--- src/rtl/fp_add_arb_pkg.sv ---
// Shared types and field widths for the FP32 adder arbiter.
package fp_add_arb_pkg;

  localparam int EXP_W = 8;
  localparam int MAN_W = 23;
  localparam int FP_W  = 1 + EXP_W + MAN_W;

  typedef enum logic [1:0] {
    IDLE  = 2'd0,
    EXEC1 = 2'd1,
    EXEC2 = 2'd2,
    DONE  = 2'd3
  } arbStateT;

endpackage

--- src/rtl/fp_add_arbiter_if.sv ---
// Request/result bus and adder hookup for the shared FP32 adder arbiter.
// The arbiter uses the slave modport; clients and the adder sit on master.
interface fp_add_arbiter_if
  import fp_add_arb_pkg::*;
#(
  parameter int NUM_REQ = 4,
  parameter int WIDTH   = FP_W,
  parameter int ID_W    = $clog2(NUM_REQ)
) ();

  logic [NUM_REQ-1:0]       req_valid;
  logic [NUM_REQ-1:0]       req_ready;
  logic [NUM_REQ*WIDTH-1:0] req_a;
  logic [NUM_REQ*WIDTH-1:0] req_b;

  logic [WIDTH-1:0]         add_a;
  logic [WIDTH-1:0]         add_b;
  logic                     add_sign;
  logic [EXP_W-1:0]         add_exp;
  logic [MAN_W-1:0]         add_man;

  logic                     res_valid;
  logic                     res_ready;
  logic [WIDTH-1:0]         res_data;
  logic [ID_W-1:0]          res_id;
  logic                     busy;

  modport slave (
    input  req_valid, req_a, req_b, add_sign, add_exp, add_man, res_ready,
    output req_ready, add_a, add_b, res_valid, res_data, res_id, busy
  );

  modport master (
    output req_valid, req_a, req_b, add_sign, add_exp, add_man, res_ready,
    input  req_ready, add_a, add_b, res_valid, res_data, res_id, busy
  );

endinterface

--- src/rtl/rr_arbiter.sv ---
// Combinational round-robin picker: first asserted request at or above ptr,
// wrapping past N-1 back to 0.
module rr_arbiter #(
  parameter int N    = 4,
  parameter int ID_W = $clog2(N)
) (
  input  logic [N-1:0]    req,
  input  logic [ID_W-1:0] ptr,
  output logic [N-1:0]    gnt,
  output logic [ID_W-1:0] gnt_idx,
  output logic            any
);

  // scan N positions starting at ptr, keep the first hit
  always_comb begin
    int cand;
    gnt     = '0;
    gnt_idx = '0;
    any     = 1'b0;
    cand    = 0;
    for (int i = 0; i < N; i++) begin
      cand = int'(ptr) + i;
      if (cand >= N) cand = cand - N;
      if (!any && req[cand]) begin
        gnt[cand] = 1'b1;
        gnt_idx   = ID_W'(cand);
        any       = 1'b1;
      end
    end
  end

endmodule

--- src/rtl/fp_add_arbiter.sv ---
// Time-shares one 2-stage FP32 adder between NUM_REQ clients.
// State table:
//   IDLE  | waiting for a request; req_ready carries the one-hot grant
//   EXEC1 | operands on add_a/add_b, adder stage 1 captures at cycle end
//   EXEC2 | operands held (stage-2 sign reads them live), result captured
//   DONE  | res_valid high until the consumer takes the result
module fp_add_arbiter
  import fp_add_arb_pkg::*;
#(
  parameter int NUM_REQ = 4,
  parameter int WIDTH   = FP_W,
  parameter int ID_W    = $clog2(NUM_REQ)
) (
  input  logic          clk_n,
  input  logic          rst_n,
  fp_add_arbiter_if.slave bus
);

  arbStateT           state;
  arbStateT           nextState;

  logic [NUM_REQ-1:0] gnt;
  logic [ID_W-1:0]    gntIdx;
  logic               anyReq;

  logic [ID_W-1:0]    rrPtr;
  logic [ID_W-1:0]    idQ;
  logic [WIDTH-1:0]   opA;
  logic [WIDTH-1:0]   opB;
  logic [WIDTH-1:0]   selA;
  logic [WIDTH-1:0]   selB;
  logic [WIDTH-1:0]   resData;
  logic [ID_W-1:0]    resId;

  logic [NUM_REQ-1:0] reqReady;
  logic               handshake;
  logic               isBusy;
  logic               resValid;

  rr_arbiter #(
    .N    (NUM_REQ),
    .ID_W (ID_W)
  ) uArb (
    .req     (bus.req_valid),
    .ptr     (rrPtr),
    .gnt     (gnt),
    .gnt_idx (gntIdx),
    .any     (anyReq)
  );

  // state register
  always_ff @(posedge clk_n or negedge rst_n) begin
    if (!rst_n) state <= IDLE;
    else        state <= nextState;
  end

  // next-state decode
  always_comb begin
    nextState = state;
    unique case (state)
      IDLE:    if (anyReq) nextState = EXEC1;
      EXEC1:   nextState = EXEC2;
      EXEC2:   nextState = DONE;
      DONE:    if (bus.res_ready) nextState = IDLE;
      default: nextState = IDLE;
    endcase
  end

  // state-decoded outputs; grant is masked while reset is held so the
  // handshake lines read zero the moment reset asserts
  always_comb begin
    reqReady  = '0;
    handshake = 1'b0;
    isBusy    = 1'b1;
    resValid  = 1'b0;
    unique case (state)
      IDLE: begin
        isBusy    = 1'b0;
        handshake = anyReq;
        if (rst_n) reqReady = gnt;
      end
      DONE:    resValid = 1'b1;
      default: ;
    endcase
  end

  // mux the granted requester's operands out of the packed buses
  always_comb begin
    selA = '0;
    selB = '0;
    for (int i = 0; i < NUM_REQ; i++) begin
      if (gntIdx == ID_W'(i)) begin
        selA = bus.req_a[i*WIDTH +: WIDTH];
        selB = bus.req_b[i*WIDTH +: WIDTH];
      end
    end
  end

  // latch operands, tag and advance the rotation pointer at the handshake
  always_ff @(posedge clk_n or negedge rst_n) begin
    if (!rst_n) begin
      opA   <= '0;
      opB   <= '0;
      idQ   <= '0;
      rrPtr <= '0;
    end else if (handshake) begin
      opA   <= selA;
      opB   <= selB;
      idQ   <= gntIdx;
      rrPtr <= (gntIdx == ID_W'(NUM_REQ-1)) ? '0 : gntIdx + ID_W'(1);
    end
  end

  // capture adder output at the end of the second execute cycle
  always_ff @(posedge clk_n or negedge rst_n) begin
    if (!rst_n) begin
      resData <= '0;
      resId   <= '0;
    end else if (state == EXEC2) begin
      resData <= WIDTH'({bus.add_sign, bus.add_exp, bus.add_man});
      resId   <= idQ;
    end
  end

  // operand registers feed the adder directly, so add_a/add_b hold their
  // last value between operations
  assign bus.add_a     = opA;
  assign bus.add_b     = opB;
  assign bus.req_ready = reqReady;
  assign bus.res_valid = resValid;
  assign bus.res_data  = resData;
  assign bus.res_id    = resId;
  assign bus.busy      = isBusy;

endmodule

--- src/flat_wrapper.sv ---
// flat-port wrapper written by rule: the top's interface ports become plain ports
module fp_add_arbiter_flat import fp_add_arb_pkg::*;
#(
  parameter int NUM_REQ = 4,
  parameter int WIDTH   = FP_W,
  parameter int ID_W    = $clog2(NUM_REQ)
)
  (clk_n, rst_n, bus_req_valid, bus_req_a, bus_req_b, bus_add_sign, bus_add_exp, bus_add_man, bus_res_ready, bus_req_ready, bus_add_a, bus_add_b, bus_res_valid, bus_res_data, bus_res_id, bus_busy);
  fp_add_arbiter_if #(.NUM_REQ(NUM_REQ), .WIDTH(WIDTH), .ID_W(ID_W)) bus_i ();
  input  logic clk_n;
  input  logic rst_n;
  input wire logic [$bits(bus_i.req_valid)-1:0] bus_req_valid;
  input wire logic [$bits(bus_i.req_a)-1:0] bus_req_a;
  input wire logic [$bits(bus_i.req_b)-1:0] bus_req_b;
  input wire logic [$bits(bus_i.add_sign)-1:0] bus_add_sign;
  input wire logic [$bits(bus_i.add_exp)-1:0] bus_add_exp;
  input wire logic [$bits(bus_i.add_man)-1:0] bus_add_man;
  input wire logic [$bits(bus_i.res_ready)-1:0] bus_res_ready;
  output wire logic [$bits(bus_i.req_ready)-1:0] bus_req_ready;
  output wire logic [$bits(bus_i.add_a)-1:0] bus_add_a;
  output wire logic [$bits(bus_i.add_b)-1:0] bus_add_b;
  output wire logic [$bits(bus_i.res_valid)-1:0] bus_res_valid;
  output wire logic [$bits(bus_i.res_data)-1:0] bus_res_data;
  output wire logic [$bits(bus_i.res_id)-1:0] bus_res_id;
  output wire logic [$bits(bus_i.busy)-1:0] bus_busy;
  assign bus_i.req_valid = bus_req_valid;
  assign bus_i.req_a = bus_req_a;
  assign bus_i.req_b = bus_req_b;
  assign bus_i.add_sign = bus_add_sign;
  assign bus_i.add_exp = bus_add_exp;
  assign bus_i.add_man = bus_add_man;
  assign bus_i.res_ready = bus_res_ready;
  assign bus_req_ready = bus_i.req_ready;
  assign bus_add_a = bus_i.add_a;
  assign bus_add_b = bus_i.add_b;
  assign bus_res_valid = bus_i.res_valid;
  assign bus_res_data = bus_i.res_data;
  assign bus_res_id = bus_i.res_id;
  assign bus_busy = bus_i.busy;
  fp_add_arbiter #(.NUM_REQ(NUM_REQ), .WIDTH(WIDTH), .ID_W(ID_W)) u_core (.clk_n(clk_n), .rst_n(rst_n), .bus(bus_i));
endmodule
--- config.mk ---
export PLATFORM = asap7
export DESIGN_NAME = fp_add_arbiter_flat
export DESIGN_NICKNAME = d
export VERILOG_FILES = /design/src/rtl/fp_add_arb_pkg.sv /design/src/rtl/fp_add_arbiter_if.sv /design/src/rtl/rr_arbiter.sv /design/src/rtl/fp_add_arbiter.sv /design/src/flat_wrapper.sv
export SDC_FILE = /design/constraint.sdc
export NUM_CORES = 1
export LEC_CHECK = 0
export ABC_AREA = 1
export BUFFER_PORTS_ARGS = -buffer_cell BUFx4_ASAP7_75t_R
export CAP_MARGIN = 20
export CORE_MARGIN = 2
export CORE_UTILIZATION = 44
export CORNER = TC
export CTS_CLUSTER_DIAMETER = 5
export CTS_CLUSTER_SIZE = 25
export DETAILED_ROUTE_END_ITERATION = 8
export GPL_ROUTABILITY_DRIVEN = 0
export GPL_TIMING_DRIVEN = 0
export PLACE_DENSITY = 0.84
export SYNTH_ARGS = -nofsm -noshare
export SYNTH_HDL_FRONTEND = slang
export SYNTH_SLANG_ARGS = --single-unit
--- constraint.sdc ---
# times in ps, capacitances in fF
create_clock -name clk_n -period 760 [get_ports clk_n]
set_input_delay 228 -clock clk_n [delete_from_list [all_inputs] [get_ports clk_n]]
set_output_delay 228 -clock clk_n [all_outputs]
set_load 2 [all_outputs]
==> results of run 1 <==
[logic make-up after synthesis]
| logic type | Yosys count |
|---|---|
| AND/OR/NAND/NOR | 450 |
| buffers and inverters | 339 |
| AO/OA/AOI/OAI | 187 |
| flip-flops | 104 |
| XOR/XNOR | 2 |
| other | 1 |
[state kept, by name, summed over array words and instances, names as in the netlist]
signal / cells
u_core.bus.add_a: 32
u_core.bus.add_b: 32
u_core.bus.res_data: 32
u_core.bus.res_id: 2
u_core.idQ: 2
u_core.rrPtr: 2
u_core.state: 2
[worst max-delay path, cell delays in order]
cell,delay (ps)
BUFx4_ASAP7_75t_R,21
NAND2x1_ASAP7_75t_R,16
INVx1_ASAP7_75t_R,22
NOR2x1_ASAP7_75t_R,15
NAND2x1_ASAP7_75t_R,20
AOI21x1_ASAP7_75t_R,22
NAND2x1_ASAP7_75t_R,23
AOI21x1_ASAP7_75t_R,23
NAND2x1_ASAP7_75t_R,38
BUFx3_ASAP7_75t_R,38
NOR2x1_ASAP7_75t_R,14
BUFx4_ASAP7_75t_R,32
[worst paths after layout]
path	start	end	slack, ps	cells past startpoint
max in group asynchronous	rst_n	u_core.bus.add_a[10]$_DFFE_PN0P_	472	3
worst min register to register	u_core.bus.add_b[14]$_DFFE_PN0P_	u_core.bus.add_b[14]$_DFFE_PN0P_	68	3
worst max register to register	u_core.rrPtr[0]$_DFFE_PN0P_	u_core.bus.add_a[17]$_DFFE_PN0P_	349	14
worst max-delay path	bus_req_valid[0]	bus_req_ready[1]	17	12
min in group asynchronous	rst_n	u_core.bus.res_data[23]$_DFFE_PN0P_	157	1
worst min-delay path	u_core.bus.add_b[14]$_DFFE_PN0P_	u_core.bus.add_b[14]$_DFFE_PN0P_	68	3
[metal layers]
metal  track usage [%]  share of wire (%)  wire length [um]
M4                6.93                 15               663
M2                22.3                 32              1430
M7                   0                  0                 0
M5                7.21                 10               462
M3                20.6                 42              1850
M6                   0              0.023                 1
[placed cells by master (no fill, tap or decap)]
cell and instances:
AND2x2_ASAP7_75t_R 4, INVx1_ASAP7_75t_R 264, AND3x1_ASAP7_75t_R 68, OAI21x1_ASAP7_75t_R 10, AO21x1_ASAP7_75t_R 36, OA21x2_ASAP7_75t_R 67, AND4x1_ASAP7_75t_R 1, DFFASRHQNx1_ASAP7_75t_R 104
BUFx24_ASAP7_75t_R 1, BUFx5_ASAP7_75t_R 5, OR3x1_ASAP7_75t_R 1, INVx5_ASAP7_75t_R 2, BUFx16f_ASAP7_75t_R 1, INVx6_ASAP7_75t_R 2, BUFx2_ASAP7_75t_R 34, NOR3x1_ASAP7_75t_R 121
TIEHIx1_ASAP7_75t_R 104, INVx3_ASAP7_75t_R 1, BUFx6f_ASAP7_75t_R 6, INVx8_ASAP7_75t_R 1, XNOR2x2_ASAP7_75t_R 1, NAND2x2_ASAP7_75t_R 3, CKINVDCx8_ASAP7_75t_R 1, BUFx4_ASAP7_75t_R 407
BUFx4f_ASAP7_75t_R 9, BUFx3_ASAP7_75t_R 20, AOI21x1_ASAP7_75t_R 73, NAND3x1_ASAP7_75t_R 69, NAND2x1_ASAP7_75t_R 59, NOR2x1_ASAP7_75t_R 124, XOR2x2_ASAP7_75t_R 1, AO221x1_ASAP7_75t_R 1
[metrics by stage]
step	instances	cell area [sq um]	util (%)
floorplan	1186	136	-
global placement	1710	180	61.6
detailed placement	1710	180	61.6
CTS	1726	182	62.3
global route	1727	183	62.6
finish	1727	183	62.6
[repair_timing]
action	in CTS	in global routing
resized for setup	1	2
gates cloned	0	0
endpoints found under the setup margin	1	2
[area by class of cell]
class / instances / area [sq um]
repair buffers: 400 / 41.4
tie cells: 104 / 4.55
well taps: 126 / 3.67
clock buffers: 10 / 0.991
multi-input cells: 639 / 73.5
plain buffers: 73 / 6.66
flip-flops and latches: 104 / 39.4
inverters: 265 / 11.6
clock inverters: 6 / 0.904
fillers: 1597 / 109
==> run_summary.xml, run 1 <==
<?xml version="1.0" encoding="UTF-8"?>
<metrics>
  <group name="outcome">
    <metric name="status" unit="">finished clean</metric>
  </group>
  <group name="clocking">
    <metric name="post-cts-setup-buffers" unit="">0</metric>
    <metric name="cts_buffers" unit="">9</metric>
    <metric name="cts_hold_buffers" unit="">0</metric>
    <metric name="tritoncts" unit="">done</metric>
    <metric name="cts.path.max_buffers" unit="">2</metric>
    <metric name="cts.sinks" unit="">104</metric>
    <metric name="clock_root_buffer" unit="">BUFx4_ASAP7_75t_R</metric>
    <metric name="clk_pin_slew" unit="ps">36</metric>
    <metric name="clock_tree.htree_level_count" unit="">3</metric>
    <metric name="clock_latency" unit="ps">69</metric>
  </group>
  <group name="timing">
    <metric name="period_share" unit="%">97.8</metric>
    <metric name="hold_violations" unit="">0</metric>
    <metric name="setup-tns-final" unit="ps">0</metric>
    <metric name="tightestPinTransition" unit="ps">90.3</metric>
    <metric name="clock.fmax" unit="MHz">1350</metric>
    <metric name="timing.clock.skew" unit="ps">4.96</metric>
    <metric name="fin_worst_hold_slack" unit="ps">67.7</metric>
    <metric name="setup_ws" unit="ps">16.9</metric>
    <metric name="setup_viol_count_final" unit="">0</metric>
    <metric name="final.min_clock_period" unit="ps">743</metric>
    <metric name="grt_setup_unrepaired" unit="">false</metric>
    <metric name="slew-limit-headroom" unit="%">71.8</metric>
    <metric name="slew_viol_final" unit="">0</metric>
  </group>
  <group name="global_route">
    <metric name="first_global_vias" unit="">10691</metric>
    <metric name="grt_use_total" unit="%">11.5</metric>
    <metric name="grt_first_pass_wirelength" unit="mm">6.39</metric>
    <metric name="grt_start_max_net_pins" unit="">106</metric>
    <metric name="globalRouteOverflowTotal" unit="">0</metric>
  </group>
  <group name="floorplanning">
    <metric name="die_w" unit="um">21.3</metric>
    <metric name="ios" unit="">399</metric>
    <metric name="die_y" unit="um">21.3</metric>
    <metric name="rows" unit="">63</metric>
    <metric name="core" unit="sq um">292</metric>
    <metric name="die-area" unit="sq um">452</metric>
    <metric name="initial_core_util" unit="%">44.9</metric>
  </group>
  <group name="worst_setup_path">
    <metric name="path_max_fanout" unit="">10</metric>
    <metric name="cp-start-kind" unit="">input pin</metric>
    <metric name="data_required_critical_path" unit="ps">532</metric>
    <metric name="critPathCaptureType" unit="">output port</metric>
    <metric name="timing_worst_setup_path_type" unit="">in2out</metric>
    <metric name="worstPathArrival" unit="ps">515</metric>
  </group>
  <group name="synthesis">
    <metric name="synth-simple-area-share" unit="%">40.6</metric>
    <metric name="synthCells" unit="">1083</metric>
    <metric name="most_used_standard_cell_by_instance_count_after_synthesis" unit="">INVx1_ASAP7_75t_R</metric>
    <metric name="post-synth-top-area-fraction" unit="%">30.0</metric>
    <metric name="synth_comb_area_leader" unit="">simple AND/OR/NAND/NOR gates</metric>
    <metric name="synthXorXnorAreaFrac" unit="%">0.244</metric>
    <metric name="synthTopCellsByArea" unit="">DFFASRHQNx1_ASAP7_75t_R (30%), NOR3x1_ASAP7_75t_R (15%), INVx1_ASAP7_75t_R (8.8%), NAND3x1_ASAP7_75t_R (8.4%), NOR2x1_ASAP7_75t_R (8.3%)</metric>
    <metric name="synth_fa_ha_area_share" unit="%">0</metric>
    <metric name="ys_top_cells_by_count" unit="">INVx1_ASAP7_75t_R (264), NOR2x1_ASAP7_75t_R (124), NOR3x1_ASAP7_75t_R (121), DFFASRHQNx1_ASAP7_75t_R (104), AOI21x1_ASAP7_75t_R (73)</metric>
    <metric name="synth_largest_area_cell" unit="">DFFASRHQNx1_ASAP7_75t_R</metric>
    <metric name="syn_area_per_cell" unit="sq um">0.121</metric>
    <metric name="dominantRegCellSynth" unit="">DFFASRHQNx1_ASAP7_75t_R</metric>
    <metric name="ys_warns" unit="">1</metric>
    <metric name="post_synth_instance_area" unit="sq um">131</metric>
    <metric name="ys_async_sr_fraction" unit="%">100</metric>
    <metric name="yosysUniqueCellTypes" unit="">25</metric>
    <metric name="yosysSeqAreaShare" unit="%">30.0</metric>
    <metric name="synth-compound-area-share" unit="%">15.1</metric>
    <metric name="synth-seq-cells" unit="">104</metric>
  </group>
  <group name="final_layout">
    <metric name="final_net_count" unit="">1891</metric>
    <metric name="antenna_cells_inserted" unit="">0</metric>
    <metric name="post_route_cells_drive_above_1_share" unit="%">35.4</metric>
    <metric name="syn_to_final_growth" unit="%">39.3</metric>
  </group>
  <group name="flow_run">
    <metric name="cap_violations" unit="">0</metric>
  </group>
  <group name="routing">
    <metric name="drt_pass1_iterations" unit="">4</metric>
    <metric name="drt_iter0_markers" unit="">150</metric>
    <metric name="num_vias" unit="">11247</metric>
    <metric name="ant_nets" unit="">0</metric>
    <metric name="routed_wl" unit="mm">4.41</metric>
    <metric name="routedWlPerCell" unit="um">2.55</metric>
    <metric name="remaining_drc_errors" unit="">0</metric>
    <metric name="via_per_inst" unit="">6.51</metric>
  </group>
  <group name="min_path">
    <metric name="hp-class" unit="">reg2reg</metric>
  </group>
  <group name="placed_design">
    <metric name="post_dp_hpwl" unit="mm">3.67</metric>
    <metric name="dp_worst_setup_slack" unit="ps">-13.2</metric>
    <metric name="numPortBuffers" unit="">398</metric>
  </group>
</metrics>
Power of run 1 is left out: the tool's default activity adds up to more than one toggle a clock period on the data nets, which glitch-free logic cannot reach.
==> run 2: changes to the inputs <==
- ABC_AREA: 1 -> default
- CTS_CLUSTER_SIZE: 25 -> 10
- PLACE_DENSITY: 0.84 -> 0.89
==> run_summary.xml, run 2 <==
<?xml version="1.0" encoding="UTF-8"?>
<metrics>
  <group name="outcome">
    <metric name="status" unit="">finished clean</metric>
  </group>
  <group name="clocking">
    <metric name="clock_root_buffer" unit="">BUFx4_ASAP7_75t_R</metric>
    <metric name="cts_resized" unit="">0</metric>
    <metric name="cts.path.max_buffers" unit="">2</metric>
    <metric name="tritoncts" unit="">done</metric>
    <metric name="post-cts-setup-buffers" unit="">0</metric>
    <metric name="clk_pin_slew" unit="ps">34</metric>
    <metric name="cts_hold_buffers" unit="">0</metric>
    <metric name="clock_tree.htree_level_count" unit="">3</metric>
    <metric name="clock_latency" unit="ps">69</metric>
    <metric name="cts.sinks" unit="">104</metric>
    <metric name="cts_buffers" unit="">9</metric>
  </group>
  <group name="placed_design">
    <metric name="numPortBuffers" unit="">397</metric>
    <metric name="post_dp_hpwl" unit="mm">2.99</metric>
    <metric name="numPlacedInstances" unit="">1306</metric>
  </group>
  <group name="synthesis">
    <metric name="synth-seq-cells" unit="">104</metric>
    <metric name="synth_largest_area_cell" unit="">DFFASRHQNx1_ASAP7_75t_R</metric>
    <metric name="dominantRegCellSynth" unit="">DFFASRHQNx1_ASAP7_75t_R</metric>
    <metric name="ys_top_cells_by_count" unit="">INVx1_ASAP7_75t_R (105), DFFASRHQNx1_ASAP7_75t_R (104), AND3x1_ASAP7_75t_R (91), AO21x1_ASAP7_75t_R (57), OA22x2_ASAP7_75t_R (45)</metric>
    <metric name="most_used_standard_cell_by_instance_count_after_synthesis" unit="">INVx1_ASAP7_75t_R</metric>
    <metric name="synthTopCellsByArea" unit="">DFFASRHQNx1_ASAP7_75t_R (41%), AND3x1_ASAP7_75t_R (8.3%), OA22x2_ASAP7_75t_R (6.8%), AO221x1_ASAP7_75t_R (6.7%), AO21x1_ASAP7_75t_R (5.2%)</metric>
    <metric name="yosysSeqAreaShare" unit="%">41.1</metric>
    <metric name="post_synth_instance_area" unit="sq um">96.0</metric>
    <metric name="synthCells" unit="">698</metric>
    <metric name="yosysUniqueCellTypes" unit="">29</metric>
    <metric name="ys_async_sr_fraction" unit="%">100</metric>
    <metric name="post-synth-top-area-fraction" unit="%">41.1</metric>
    <metric name="ys_warns" unit="">1</metric>
    <metric name="syn_area_per_cell" unit="sq um">0.138</metric>
  </group>
  <group name="worst_setup_path">
    <metric name="worst_path_depth" unit="">9</metric>
    <metric name="timing_worst_setup_path_type" unit="">in2out</metric>
    <metric name="worst_r2r_path_depth" unit="">7</metric>
    <metric name="path_max_fanout" unit="">10</metric>
    <metric name="data_required_critical_path" unit="ps">532</metric>
    <metric name="worstPathArrival" unit="ps">486</metric>
    <metric name="critPathCaptureType" unit="">output port</metric>
    <metric name="critical_path_cell_by_cell" unit="">BUFx4 -&gt; AND2x2 -&gt; AO21x1 -&gt; AOI221x1 -&gt; BUFx3 -&gt; AND2x4 -&gt; BUFx4f -&gt; AND3x1 -&gt; BUFx4</metric>
    <metric name="cp-start-kind" unit="">input pin</metric>
    <metric name="worst-path-buf-inv" unit="">4</metric>
    <metric name="worst_path_dominant_cell_family" unit="">buffers and inverters</metric>
    <metric name="slowest_delay" unit="ps">38</metric>
    <metric name="worst_path_most_repeated_cell" unit="">BUFx4_ASAP7_75t_R</metric>
    <metric name="slowest_stage" unit="">BUFx3_ASAP7_75t_R</metric>
  </group>
  <group name="flow_run">
    <metric name="cap_violations" unit="">0</metric>
  </group>
  <group name="routing">
    <metric name="drt_iter0_markers" unit="">250</metric>
    <metric name="remaining_drc_errors" unit="">0</metric>
    <metric name="num_vias" unit="">9268</metric>
    <metric name="via_per_inst" unit="">7.00</metric>
    <metric name="routedWlPerCell" unit="um">2.74</metric>
    <metric name="routed_wl" unit="mm">3.62</metric>
    <metric name="ant_nets" unit="">0</metric>
    <metric name="drt_pass1_iterations" unit="">5</metric>
  </group>
  <group name="final_layout">
    <metric name="final_util" unit="%">68.8</metric>
    <metric name="layout_common_cells" unit="">BUFx4_ASAP7_75t_R (406), INVx1_ASAP7_75t_R (105), DFFASRHQNx1_ASAP7_75t_R (104), TIEHIx1_ASAP7_75t_R (104), AND3x1_ASAP7_75t_R (91)</metric>
    <metric name="antenna_cells_inserted" unit="">0</metric>
    <metric name="syn_to_final_growth" unit="%">53.4</metric>
    <metric name="final_net_count" unit="">1506</metric>
    <metric name="layout.cells.most_common" unit="">BUFx4_ASAP7_75t_R</metric>
    <metric name="layout.cells.non_filler" unit="">1324</metric>
    <metric name="post_route_cells_drive_above_1_share" unit="%">47.8</metric>
  </group>
  <group name="floorplanning">
    <metric name="core" unit="sq um">214</metric>
    <metric name="initial_core_util" unit="%">44.8</metric>
    <metric name="rows" unit="">54</metric>
    <metric name="die_y" unit="um">18.8</metric>
    <metric name="die-area" unit="sq um">352</metric>
    <metric name="ios" unit="">399</metric>
    <metric name="die_w" unit="um">18.8</metric>
  </group>
  <group name="global_route">
    <metric name="grt_first_pass_wirelength" unit="mm">5.13</metric>
    <metric name="grt_use_total" unit="%">11.9</metric>
    <metric name="globalRouteOverflowTotal" unit="">0</metric>
    <metric name="grt_start_max_net_pins" unit="">109</metric>
    <metric name="first_global_vias" unit="">8729</metric>
  </group>
  <group name="power">
    <metric name="ir_worst_vdd" unit="V">0.00232</metric>
    <metric name="cellPowerDensity" unit="nW/um^2">7620</metric>
    <metric name="leakage" unit="nW">114</metric>
  </group>
  <group name="timing">
    <metric name="setup_viol_count_final" unit="">0</metric>
    <metric name="hold_violations" unit="">0</metric>
    <metric name="clock.fmax" unit="MHz">1400</metric>
    <metric name="slew_viol_final" unit="">0</metric>
    <metric name="grt_setup_unrepaired" unit="">false</metric>
    <metric name="slew-limit-headroom" unit="%">69.6</metric>
    <metric name="final.min_clock_period" unit="ps">714</metric>
    <metric name="tightestPinTransition" unit="ps">97.3</metric>
    <metric name="setup-tns-final" unit="ps">0</metric>
    <metric name="period_share" unit="%">93.9</metric>
    <metric name="timing.clock.skew" unit="ps">5.96</metric>
  </group>
  <group name="min_path">
    <metric name="hp-class" unit="">reg2reg</metric>
    <metric name="whs_path_depth" unit="">1</metric>
  </group>
</metrics>
## run 2: cell types whose count changed in the layout (fill, tap and decap cells not counted), moves of 21 or more
cell                  before  now
AOI221x1_ASAP7_75t_R       0   21
AOI21x1_ASAP7_75t_R       73    2
INVx1_ASAP7_75t_R        264  105
AND3x1_ASAP7_75t_R        68   91
NAND3x1_ASAP7_75t_R       69    0
OA22x2_ASAP7_75t_R         0   45
OR2x2_ASAP7_75t_R          0   44
OA21x2_ASAP7_75t_R        67    6
NOR2x1_ASAP7_75t_R       124   37
NOR3x1_ASAP7_75t_R       121    0
AO21x1_ASAP7_75t_R        36   57
AO221x1_ASAP7_75t_R        1   44
## run 2: path summary, 6_finish.rpt
| kind | startpoint | slack (ps) | endpoint |
|---|---|---|---|
| max | bus_req_valid[0] | 46 | bus_req_ready[3] |
| min | u_core.bus.add_a[5]$_DFFE_PN0P_ | 55 | u_core.bus.add_a[5]$_DFFE_PN0P_ |
| max reg2reg | u_core.rrPtr[1]$_DFFE_PN0P_ | 409 | u_core.bus.add_a[31]$_DFFE_PN0P_ |
| min reg2reg | u_core.bus.add_a[5]$_DFFE_PN0P_ | 55 | u_core.bus.add_a[5]$_DFFE_PN0P_ |
| max in group asynchronous | rst_n | 494 | u_core.rrPtr[1]$_DFFE_PN0P_ |
| min in group asynchronous | rst_n | 150 | u_core.bus.add_b[6]$_DFFE_PN0P_ |
## run 2: worst reg2reg max path: stages, from the launching register on
cell and delay, ps:
DFFASRHQNx1_ASAP7_75t_R 87, INVx1_ASAP7_75t_R 35, AO21x1_ASAP7_75t_R 27, AOI221x1_ASAP7_75t_R 32
NOR2x1_ASAP7_75t_R 45, BUFx2_ASAP7_75t_R 48, AO221x1_ASAP7_75t_R 38, OA22x2_ASAP7_75t_R 23
## run 2: cell type report
class | instances | area, sq um
Timing Repair Buffer | 399 | 41.4
Inverter | 105 | 4.59
Tap cell | 108 | 3.15
Sequential cell | 104 | 39.4
Multi-Input combinational cell | 427 | 46.8
Clock buffer | 10 | 1.12
Tie cell | 104 | 4.55
Buffer | 61 | 5.15
Fill cell | 1129 | 66.8
Clock inverter | 6 | 1.12
## run 2: logic make-up (layout without fill, tap and decap cells)
logic type,count (synthesis),after routing,synth area share [%]
DFF,104,104,41.1
AOI/OAI and AO/OA,200,200,27.8
buffers and inverters,166,581,10.1
other,1,104,0.0456
and+or+nand+nor,227,227,21.0
## run 2: through the flow
step           hold WS [ps]  area [sq um]  total power, W  worst slack (ps)
2_1_floorplan          55.2           101        0.000779               104
3_5_place_dp           57.1           144         0.00103              49.3
4_1_cts                55.6           146         0.00112              47.3
6_report               55.5           147         0.00112              46.2
3_3_place_gp           56.7           144         0.00102              49.3
5_1_grt                57.0           147         0.00116              37.2
## run 2: power by group
part	total [W]	internal (W)	leakage (nW)	switching [W]
Clock	0.0000956	0.0000331	2.29	0.0000624
Combinational	0.000695	0.000360	93.2	0.000335
Sequential	0.000331	0.000286	18.9	0.0000454
Total	0.00112	0.000679	114	0.000443
## run 2: per-layer routing
metal	up-vias	global-route usage (%)	wire length, um
M7	-	0	1
M2	4694	22.9	1020
M6	2	0	0
M4	305	7.78	651
M3	917	20.5	1460
M1	3348	-	-
M5	2	8.29	489
Power figures use the tool's default switching activity.
==> run 3: changes to the inputs <==
==> constraint.sdc (replaced) <==
# times in ps, capacitances in fF
create_clock -name clk_n -period 760 [get_ports clk_n]
set_input_delay 76 -clock clk_n [delete_from_list [all_inputs] [get_ports clk_n]]
set_output_delay 76 -clock clk_n [all_outputs]
set_load 2 [all_outputs]
==> run_summary.xml, run 3 (synthesized netlist as in run 2, its figures left out) <==
<?xml version="1.0" encoding="UTF-8"?>
<metrics>
  <group name="timing">
    <metric name="tightestPinTransition" unit="ps">95.7</metric>
    <metric name="grt_setup_unrepaired" unit="">false</metric>
    <metric name="clock.fmax" unit="MHz">2100</metric>
    <metric name="setup_viol_count_final" unit="">0</metric>
    <metric name="final.min_clock_period" unit="ps">476</metric>
    <metric name="hold_violations" unit="">0</metric>
    <metric name="timing.clock.skew" unit="ps">5.33</metric>
    <metric name="setup-tns-final" unit="ps">0</metric>
    <metric name="slew-limit-headroom" unit="%">70.1</metric>
    <metric name="slew_viol_final" unit="">0</metric>
    <metric name="period_share" unit="%">62.6</metric>
  </group>
  <group name="worst_setup_path">
    <metric name="path_max_fanout" unit="">10</metric>
    <metric name="data_required_critical_path" unit="ps">684</metric>
    <metric name="r2r_slack" unit="ps">409</metric>
    <metric name="timing_worst_setup_path_type" unit="">reg2out</metric>
    <metric name="crit_path_launch" unit="">u_core.rrPtr[1]$_DFFE_PN0P_</metric>
    <metric name="rr_endpoint" unit="">u_core.bus.add_a[31]$_DFFE_PN0P_</metric>
    <metric name="worst_r2r_path_depth" unit="">7</metric>
    <metric name="critPathCapture" unit="">bus_req_ready[3]</metric>
    <metric name="critical_path.reg2reg.startpoint" unit="">u_core.rrPtr[1]$_DFFE_PN0P_</metric>
    <metric name="worstPathArrival" unit="ps">400</metric>
    <metric name="cp-start-kind" unit="">flop</metric>
    <metric name="critPathCaptureType" unit="">output port</metric>
  </group>
  <group name="clocking">
    <metric name="clock_latency" unit="ps">69</metric>
    <metric name="clk_pin_slew" unit="ps">38</metric>
    <metric name="tritoncts" unit="">done</metric>
    <metric name="cts.sinks" unit="">104</metric>
    <metric name="post-cts-setup-buffers" unit="">0</metric>
    <metric name="cts_buffers" unit="">9</metric>
    <metric name="cts.path.max_buffers" unit="">2</metric>
    <metric name="clock_tree.htree_level_count" unit="">3</metric>
    <metric name="clock_root_buffer" unit="">BUFx4_ASAP7_75t_R</metric>
  </group>
  <group name="power">
    <metric name="power.total" unit="W">0.00112</metric>
    <metric name="leakage" unit="nW">114</metric>
    <metric name="ir_worst_vdd" unit="V">0.00233</metric>
    <metric name="cellPowerDensity" unit="nW/um^2">7620</metric>
  </group>
  <group name="routing">
    <metric name="ant_nets" unit="">0</metric>
    <metric name="routed_wl" unit="mm">3.64</metric>
    <metric name="remaining_drc_errors" unit="">0</metric>
    <metric name="drt_iter0_markers" unit="">273</metric>
    <metric name="drt_pass1_iterations" unit="">4</metric>
    <metric name="via_per_inst" unit="">7.04</metric>
    <metric name="routedWlPerCell" unit="um">2.75</metric>
    <metric name="num_vias" unit="">9330</metric>
  </group>
  <group name="final_layout">
    <metric name="syn_to_final_growth" unit="%">53.5</metric>
    <metric name="antenna_cells_inserted" unit="">0</metric>
    <metric name="final_net_count" unit="">1507</metric>
    <metric name="layout.area.seq" unit="sq um">39.4</metric>
    <metric name="fillCellCount" unit="">1131</metric>
    <metric name="area_occupied_by_multi_input_gates" unit="sq um">46.8</metric>
    <metric name="post_route_cells_drive_above_1_share" unit="%">47.8</metric>
    <metric name="layout_common_cells" unit="">BUFx4_ASAP7_75t_R (406), INVx1_ASAP7_75t_R (105), DFFASRHQNx1_ASAP7_75t_R (104), TIEHIx1_ASAP7_75t_R (104), AND3x1_ASAP7_75t_R (91)</metric>
    <metric name="layout.cells.most_common" unit="">BUFx4_ASAP7_75t_R</metric>
  </group>
  <group name="global_route">
    <metric name="grt_start_max_net_pins" unit="">109</metric>
    <metric name="first_global_vias" unit="">8729</metric>
    <metric name="grt_use_total" unit="%">11.9</metric>
    <metric name="globalRouteOverflowTotal" unit="">0</metric>
    <metric name="grt_first_pass_wirelength" unit="mm">5.13</metric>
  </group>
  <group name="min_path">
    <metric name="hp-class" unit="">in2async</metric>
  </group>
  <group name="floorplanning">
    <metric name="initial_core_util" unit="%">44.8</metric>
    <metric name="die_y" unit="um">18.8</metric>
    <metric name="die_w" unit="um">18.8</metric>
    <metric name="core" unit="sq um">214</metric>
    <metric name="die-area" unit="sq um">352</metric>
    <metric name="rows" unit="">54</metric>
    <metric name="ios" unit="">399</metric>
  </group>
  <group name="flow_run">
    <metric name="cap_violations" unit="">0</metric>
  </group>
  <group name="placed_design">
    <metric name="numPortBuffers" unit="">397</metric>
    <metric name="post_dp_hpwl" unit="mm">2.99</metric>
  </group>
  <group name="outcome">
    <metric name="status" unit="">finished clean</metric>
  </group>
</metrics>
run 3: changes by cell type in the layout (fill, tap and decap cells not counted):
cell               before  now
BUFx2_ASAP7_75t_R      43   44
run 3: layout make-up:
class / instances / area share (%)
multi-input cells: 427 / 31.8
repair buffers: 400 / 28.1
flip-flops and latches: 104 / 26.8
plain buffers: 61 / 3.49
inverters: 105 / 3.12
tie cells: 104 / 3.09
well taps: 108 / 2.14
clock buffers: 10 / 0.762
clock inverters: 6 / 0.762
run 3: layer usage:
layer	track usage (%)	wire length, um	vias up	share of wire, %
M1	-	-	3350	-
M2	22.9	1040	4745	29
M3	20.5	1470	922	40
M4	7.78	637	309	18
M5	8.29	486	2	13
M6	0	0	2	0
M7	0	1	-	0.027
run 3: stage by stage:
stage	instances	setup slack, ps	hold WS, ps	utilization (%)	cell area [sq um]
finish	1325	284	14.0	68.8	147
floorplan	801	408	54.8	-	101
detailed placement	1306	353	57.1	67.3	144
global placement	1306	353	56.7	67.3	144
CTS	1322	282	16.1	68.4	146
global route	1325	266	11.3	68.8	147
run 3: power breakdown:
part	total, W	switching (W)	internal (W)
Clock	0.0000960	0.0000629	0.0000331
Combinational	0.000696	0.000336	0.000360
Sequential	0.000331	0.0000454	0.000286
Total	0.00112	0.000445	0.000679
run 3: what timing repair did:
| item | in CTS | in global routing |
|---|---|---|
| hold buffers | 0 | 1 |
| hold endpoints to repair | 0 | 9 |
| resized for setup | 0 | 0 |
run 3: how the worst min path moves through the flow:
stage                                                  end  slack, ps  cells past startpoint
final                     u_core.bus.add_a[26]$_DFFE_PN0P_         14                      2
after floorplan            u_core.bus.add_a[0]$_DFFE_PN0P_         55                      0
after global routing       u_core.bus.add_b[6]$_DFFE_PN0P_         11                      2
after CTS                      u_core.state[1]$_DFFE_PN0P_         16                      2
after global placement     u_core.bus.add_a[4]$_DFFE_PN0P_         57                      1
after detailed placement  u_core.bus.add_a[24]$_DFFE_PN0P_         57                      1
run 3: critical path, stage by stage, from the launching register on:
cell and delay, ps:
DFFASRHQNx1_ASAP7_75t_R 85, INVx1_ASAP7_75t_R 31, AO21x1_ASAP7_75t_R 33, AOI221x1_ASAP7_75t_R 31
BUFx3_ASAP7_75t_R 37, AND2x4_ASAP7_75t_R 28, BUFx4f_ASAP7_75t_R 27, AND3x1_ASAP7_75t_R 27
BUFx4_ASAP7_75t_R 26
